[config.mk]
export PLATFORM = ihp-sg13g2
export DESIGN_NAME = shift_reg_n
export DESIGN_NICKNAME = d
export VERILOG_FILES = /design/src/rtl/shift_reg_n.sv
export SDC_FILE = /design/constraint.sdc
export NUM_CORES = 1
export LEC_CHECK = 0
export ABC_CLOCK_PERIOD_IN_PS = 2100
export BUFFER_PORTS_ARGS = -buffer_cell sg13g2_buf_4
export CORE_AREA = 18 18 81 84
export CTS_CLUSTER_DIAMETER = 60
export DETAILED_ROUTE_END_ITERATION = 8
export DIE_AREA = 0 0 99 102
export PLACE_DENSITY = 0.89
export SETUP_SLACK_MARGIN = 0.02
export SYNTH_ARGS = -nofsm -noshare
export SYNTH_HDL_FRONTEND = slang
export SYNTH_SLANG_ARGS = --single-unit
export TNS_END_PERCENT = 10
[constraint.sdc]
create_clock -name clk -period 2.1 [get_ports clk]
set_clock_uncertainty 0.05 [all_clocks]
set_input_delay 0.63 -clock clk [delete_from_list [all_inputs] [get_ports clk]]
set_output_delay 0.63 -clock clk [all_outputs]
set_load 0.005 [all_outputs]
[src/rtl/shift_reg_n.sv]
// N-bit shift/rotate register: parallel load, then a multi-cycle shift or rotate of a
// programmable count, one bit per enabled clock, with busy/done/carry status.
module shift_reg_n #(
  parameter  int unsigned N  = 8,
  localparam int unsigned CW = $clog2(N)
) (
  input  logic          clk,
  input  logic          rst,
  input  logic          en,
  input  logic          load,
  input  logic [N-1:0]  d,
  input  logic          start,
  input  logic [2:0]    mode,
  input  logic [CW-1:0] amt,
  input  logic          serial_in,
  output logic [N-1:0]  q,
  output logic          busy,
  output logic          done,
  output logic          carry
);

  localparam logic [1:0] StIdle  = 2'd0;
  localparam logic [1:0] StShift = 2'd1;
  localparam logic [1:0] StDone  = 2'd2;

  localparam logic [2:0] ModeSll  = 3'd0;
  localparam logic [2:0] ModeSrl  = 3'd1;
  localparam logic [2:0] ModeSra  = 3'd2;
  localparam logic [2:0] ModeRol  = 3'd3;
  localparam logic [2:0] ModeRor  = 3'd4;
  localparam logic [2:0] ModeSls  = 3'd5;
  localparam logic [2:0] ModeSrs  = 3'd6;
  localparam logic [2:0] ModeHold = 3'd7;

  logic [1:0]    state_q, state_d;
  logic [N-1:0]  q_q, q_d;
  logic          carry_q, carry_d;
  logic [CW-1:0] count_q, count_d;
  logic [2:0]    mode_q, mode_d;

  logic [N-1:0]  step_q;
  logic          step_carry;

  // One shift step on the current contents, using the mode captured at start.
  always_comb begin
    step_q     = q_q;
    step_carry = 1'b0;
    case (mode_q)
      ModeSll: begin
        step_q     = {q_q[N-2:0], 1'b0};
        step_carry = q_q[N-1];
      end
      ModeSrl: begin
        step_q     = {1'b0, q_q[N-1:1]};
        step_carry = q_q[0];
      end
      ModeSra: begin
        step_q     = {q_q[N-1], q_q[N-1:1]};
        step_carry = q_q[0];
      end
      ModeRol: begin
        step_q     = {q_q[N-2:0], q_q[N-1]};
        step_carry = q_q[N-1];
      end
      ModeRor: begin
        step_q     = {q_q[0], q_q[N-1:1]};
        step_carry = q_q[0];
      end
      ModeSls: begin
        step_q     = {q_q[N-2:0], serial_in};
        step_carry = q_q[N-1];
      end
      ModeSrs: begin
        step_q     = {serial_in, q_q[N-1:1]};
        step_carry = q_q[0];
      end
      ModeHold: begin
        step_q     = q_q;
        step_carry = 1'b0;
      end
      default: begin
        step_q     = q_q;
        step_carry = 1'b0;
      end
    endcase
  end

  always_comb begin
    state_d = state_q;
    q_d     = q_q;
    carry_d = carry_q;
    count_d = count_q;
    mode_d  = mode_q;
    if (en) begin
      case (state_q)
        StIdle: begin
          // Load has priority over start when both are asserted.
          if (load) begin
            q_d     = d;
            carry_d = 1'b0;
          end else if (start) begin
            mode_d = mode;
            if (amt == '0) begin
              state_d = StDone;
            end else begin
              count_d = amt;
              state_d = StShift;
            end
          end
        end
        StShift: begin
          q_d     = step_q;
          carry_d = step_carry;
          count_d = count_q - CW'(1);
          if (count_q == CW'(1)) begin
            state_d = StDone;
          end
        end
        StDone: begin
          state_d = StIdle;
        end
        default: begin
          state_d = StIdle;
        end
      endcase
    end
  end

  always_ff @(posedge clk or negedge rst) begin
    if (!rst) begin
      state_q <= StIdle;
      q_q     <= '0;
      carry_q <= 1'b0;
      count_q <= '0;
      mode_q  <= ModeSll;
    end else begin
      state_q <= state_d;
      q_q     <= q_d;
      carry_q <= carry_d;
      count_q <= count_d;
      mode_q  <= mode_d;
    end
  end

  assign q     = q_q;
  assign carry = carry_q;
  assign busy  = (state_q == StShift);
  assign done  = (state_q == StDone);

endmodule

**After elaboration in Yosys (flattened, before gate mapping)**

Cells that the tools add are included.

- Memories kept: 0
- ROM bits: 0
- Output and inout bits: 11
- Word-level logic and storage cells: 52
- Register bits after elaboration: 17
- Bits in writable memories: 0
- Latch bits: 0

- Bitwise logic cells: 1
- Add/sub/neg operators: 1
- Multipliers: 0
- Order comparisons: 0
- Reductions and logical operators: 12
- Shift-type cells: 0
- Equal/unequal tests: 17
- Divide/modulo/power cells: 0
- Muxes and demuxes: 15

Operators by type and width:

| cell | number |
|---|---|
| 8-bit case mux with 7 select lines | 1 |
| 8-bit case mux with 2 select lines | 1 |
| 3-bit equality test (second input constant) | 4 |
| 2-bit != test (second input constant) | 6 |
| 4-bit AND reduction | 3 |
| 5-bit AND reduction | 2 |
| 3-bit 2-to-1 mux | 3 |
| 2-bit 2-to-1 mux | 4 |
| 8-bit 2-to-1 mux | 1 |
| 3-bit by 1-bit equality test with 1-bit output (second input constant) | 2 |
| 3-bit by 2-bit equality test with 1-bit output (second input constant) | 2 |
| 3-bit zero test | 2 |
| 3-bit case mux with 2 select lines | 1 |
| 2-bit case mux with 2 select lines | 1 |
| 4-bit OR reduction | 1 |
| 1-bit case mux with 3 select lines | 1 |
| 3-bit AND reduction | 1 |
| 3-bit OR reduction | 1 |
| 3-bit by 1-bit subtractor with 3-bit output (second input constant) | 1 |
| 2-bit by 1-bit equality test with 1-bit output (second input constant) | 1 |
| 2-bit equality test (second input constant) | 1 |
| 2-bit zero test | 1 |
| 2-bit by 1-bit != test with 1-bit output (second input constant) | 1 |
| 1-bit case mux with 2 select lines | 1 |
| 3 further kinds | 3 |

**Depth between registers and ports, before layout**

- Word-level depth: 5
- Depth in mapped cells: 8
- Depth with buffers taken out: 6

**Least setup slack after synthesis**

Ideal clock, no wire load.

- Path type: in2reg
- Start point: input port en
- End point: register q_q[3], in the netlist q[3]
- Path slack: 0.751 ns
- Library setup time: 0.125 ns
- Buffers on the path: 1
- Stages on the path: 6
- Arrival: 1.175 ns
- Path through: nand2b_2 or2_1 nand2b_2 buf_4 a221oi_1 a21oi_1

- Word-level cells in the longest chain between the ends: 1

Ends and longest elaborated chain:

| item | line | RTL |
|---|---|---|
| start, declared | 9 | `input logic en,` |
| 4-bit AND reduction (no source line) | n/a |  |
| end signal, assigned | 138 | `q_q <= q_d;` |
| end, declared | 36 | `logic [N-1:0] q_q, q_d;` |

Every way passes these cells.
A chain may end at the register's enable or synchronous reset.

**Worst setup path in the final report**

- Start point: register state_q[0]
- End point: output port busy

- Word-level cells in the longest chain between the ends: 1

Ends and longest elaborated chain:

| item | line | RTL |
|---|---|---|
| start, declared | 35 | `logic [1:0] state_q, state_d;` |
| start signal, assigned | 131 | `state_q <= StIdle;` |
| start signal, assigned | 137 | `state_q <= state_d;` |
| 2-bit by 1-bit equality test with 1-bit output | 147 | `assign busy = (state_q == StShift);` |
| end, declared | 17 | `output logic busy,` |

Every way passes these cells.

==> results by group <==
Worst setup path
  – CP delay by family, top: flip-flops
  – CP Launch Type: flip-flop
  – Critical Path Max Stage Delay: 270 ps
  – WP buf/inv: 2
  – Crit. End Element: output port
  – Crit-path slowest cell: dfrbpq_1
  – Worst Path Arrival: 890 ps
  – Reg2reg start: mode_q[2]
  – Max Fanout on Critical Path: 8
  – FF-to-FF path depth: 8
  – Crit Path Class: flip-flop to output port
  – CP Cell Sequence: nand2b_2 -> inv_2 -> buf_4
  – Worst endpoint required time: 1420 ps
  – Crit. Startpoint: state_q[0]
  – Flop2flop setup slack: 670 ps
  – Reg-to-reg endpoint: q[2]

Clocking
  – Inserted Clock Buffers: 5
  – CTS tree: done
  – Root buffer cell: buf_2
  – # clock sinks: 17
  – Setup Buffers After CTS: 0
  – Htree depth: 2
  – Worst skew pair latency: 190 ps
  – Clk slew on worst S/H paths: ~70 ps
  – Post-CTS resize count: 0
  – Clock Tree Buf Depth: 2
  – Hold_buf cts: 0

Cells and area
  – Final layout net count: 224
  – Antenna cells: 0
  – Fillers: roughly 210
  – Seq. cell area: 833 um^2
  – Fraction of layout cells with a size suffix above 1: 19.5%
  – Syn-to-layout area delta: 19.7%
  – Multi-input gate area: about 1200 um^2
  – Post-route design area: 2710 um^2

Power
  – Logic pwr share: 48.7%
  – Sequential share of power: 43.8%
  – Pint: 1.06 mW
  – Sw frac: 38.3%
  – Pwr Total: 1.72 mW
  – Max VDD drop: 14.7 mV
  – Switching pwr: 0.658 mW
  – Clock share of power: between 7 and 8%
  – P_leak: between 90 and 100 nW
  – Power density cells: ~630 nW/um^2

Placement
  – Cell Area, Placed: around 2700 um^2
  – Port-buffer cells: 30
  – Pre-CTS setup slack: 498 ps
  – Detail Placement HPWL: 3980 um
  – GPL Wtd Cong: about 0.47

Routing
  – DRT iter0 DRCs: 138
  – Total wire length: 4880 um
  – # DRC: 0
  – ANT nets after route: 0
  – Drt first pass iters: 4
  – DR WL/cell: 23.8 um
  – Total number of vias: 1356
  – Post-DR vias/cell: 6.61

Global routing
  – Remaining global-route overflow: 0
  – Number of global-route vias before repair: 1306
  – First-pass GRT wire length: slightly above 8000 um
  – Initial antenna violation count: 0
  – Total Routing Usage GR: 7.23%
  – Largest net degree at the start of global routing: 9

Floorplanning
  – Die height: 102 um
  – Ports: 31
  – Rows: 17
  – DIE WIDTH: roughly 99 um
  – Tapcell Cnt: 0
  – Die area: 10100 um^2
  – Initial Utilization: 56.5%
  – Core area: between 4000 and 5000 um^2

Run status
  – Outcome: finished, final reports clean

Timing
  – Period minus WS final: 1570 ps
  – Setup TNS Final: 0 ps
  – Setup WS post-layout: between 500 and 600 ps
  – Slew Viols, Final: 0
  – Final worst-path cycle share: 74.7%
  – Unrepaired setup endpoints after global routing: false
  – Pins over their fanout limit: 0
  – Slew at the pin closest to its max-slew limit: between 300 and 400 ps
  – Fmax: between 600 and 700 MHz
  – Final hold viol count: 0
  – Max-slew headroom: 84.8%
  – Min Hold Slack: between 200 and 300 ps
  – Setup-failing EPs final: 0

Logic synthesis
  – Synthesized area: 2270 um^2
  – Synth Register Bits: 17
  – Net count after synthesis: around 190
  – Synthesized area per cell: 13.7 um^2
  – Distinct cells, synth: 26
  – YS warnings: 1
  – Cell count after synthesis: 165
  – Register area share after synthesis: 36.8%

Run
  – Max cap viols: 0

Min path
  – Hold Crit Depth: 2
  – Worst min path class: flip-flop to flip-flop
  – Hold Crit Start: carry
  – Endpoint, Worst Hold: carry
==> registers in the layout, indices dropped and copies added, names as in the netlist <==
register	cells
carry	1
count_q	3
mode_q	3
q	8
state_q	2
==> how the worst max path moves through the flow <==
stage,end,slack (ps),cells after the start
2_1_floorplan,q[3],750,6
3_3_place_gp,q[3],530,7
3_5_place_dp,q[5],500,7
4_1_cts,busy,520,3
5_1_grt,busy,430,3
6_report,busy,530,3
==> per-layer routing <==
layer | GRT usage (%) | up-vias | wire length, um
Metal5 | 0 | - | 12
Metal4 | 0 | 2 | 272
Metal3 | 10.0 | 63 | 2000
Metal2 | 19.9 | 615 | 2600
Metal1 | - | 676 | -
==> synthesized netlist by cell type <==
library cell / count / area, um^2
or2_1: 1 / 9.07
nor2b_1: 7 / 63.5
a22oi_1: 9 / 97.6
a21oi_1: 14 / 127
inv_2: 1 / 7.26
and2_1: 5 / 45.4
buf_4: 2 / 29.0
nand2b_2: 3 / 43.5
mux2_1: 4 / 72.6
a21o_1: 1 / 12.7
xor2_1: 2 / 29.0
nand2b_1: 2 / 18.1
buf_1: 4 / 29.0
buf_8: 3 / 70.8
dfrbpq_1: 17 / 833
nor2_2: 1 / 10.9
nand2_1: 10 / 72.6
nor2_1: 16 / 116
nand4_1: 1 / 10.9
nor3_1: 10 / 90.7
inv_1: 13 / 70.8
a221oi_1: 9 / 131
or3_1: 1 / 12.7
o21ai_1: 23 / 209
buf_2: 1 / 9.07
nand3_1: 5 / 45.4
==> tightest hold or removal path: stages (launching register included) <==
cell,delay (ps)
dfrbpq_1,200
nand2_1,40
o21ai_1,40
==> kinds of logic after synthesis <==
kind of cell           Yosys count  share of synthesized area (%)
AO/OA/AOI/OAI                   56                           25.4
buffers and inverters           24                           9.53
multiplexers                     4                           3.20
flip-flops                      17                           36.8
XOR/XNOR                         2                           1.28
AND/OR/NAND/NOR                 62                           23.8
==> power by group through the flow <==
| stage | Combinational [mW] | Clock, mW | Sequential (mW) |
|---|---|---|---|
| after floorplan | 0.632 | 0 | 0.713 |
| after global placement | 0.796 | 0 | 0.753 |
| after detailed placement | 0.821 | 0 | 0.761 |
| after CTS | 0.826 | 0.131 | 0.753 |
| after global routing | 0.932 | 0.148 | 0.773 |
| final | 0.836 | 0.129 | 0.753 |
==> stage by stage <==
| stage | util, % | cells |
|---|---|---|
| after global placement | 66.1 | 197 |
| final | 67.6 | 205 |
| after detailed placement | 66.1 | 197 |
| after global routing | 67.6 | 205 |
| after floorplan | - | 165 |
| after CTS | 67.6 | 205 |
==> layout make-up <==
| class | instances | share of cell area, % |
|---|---|---|
| sequential | 17 | 30.7 |
| clock buffer | 5 | 1.67 |
| timing repair buffer | 42 | 19.3 |
| clock inverter | 3 | 0.602 |
| multi-input combinational | 124 | 44.9 |
| inverter | 14 | 2.88 |
==> cell usage in the layout (no fill, tap or decap) <==
master | Yosys | layout
buf_1 | 4 | 12
buf_2 | 1 | 5
nand3_1 | 5 | 5
nand4_1 | 1 | 1
xor2_1 | 2 | 2
a21o_1 | 1 | 1
mux2_1 | 4 | 4
or3_1 | 1 | 1
inv_2 | 1 | 1
dfrbpq_1 | 17 | 17
nor2_1 | 16 | 16
nand2b_1 | 2 | 2
buf_4 | 2 | 30
nand2_1 | 10 | 10
nor3_1 | 10 | 10
nor2b_1 | 7 | 7
nor2_2 | 1 | 1
and2_1 | 5 | 5
or2_1 | 1 | 1
o21ai_1 | 23 | 23
nand2b_2 | 3 | 3
inv_1 | 13 | 16
a221oi_1 | 9 | 9
a22oi_1 | 9 | 9
a21oi_1 | 14 | 14
No activity file was read; power rests on OpenSTA's default activity.
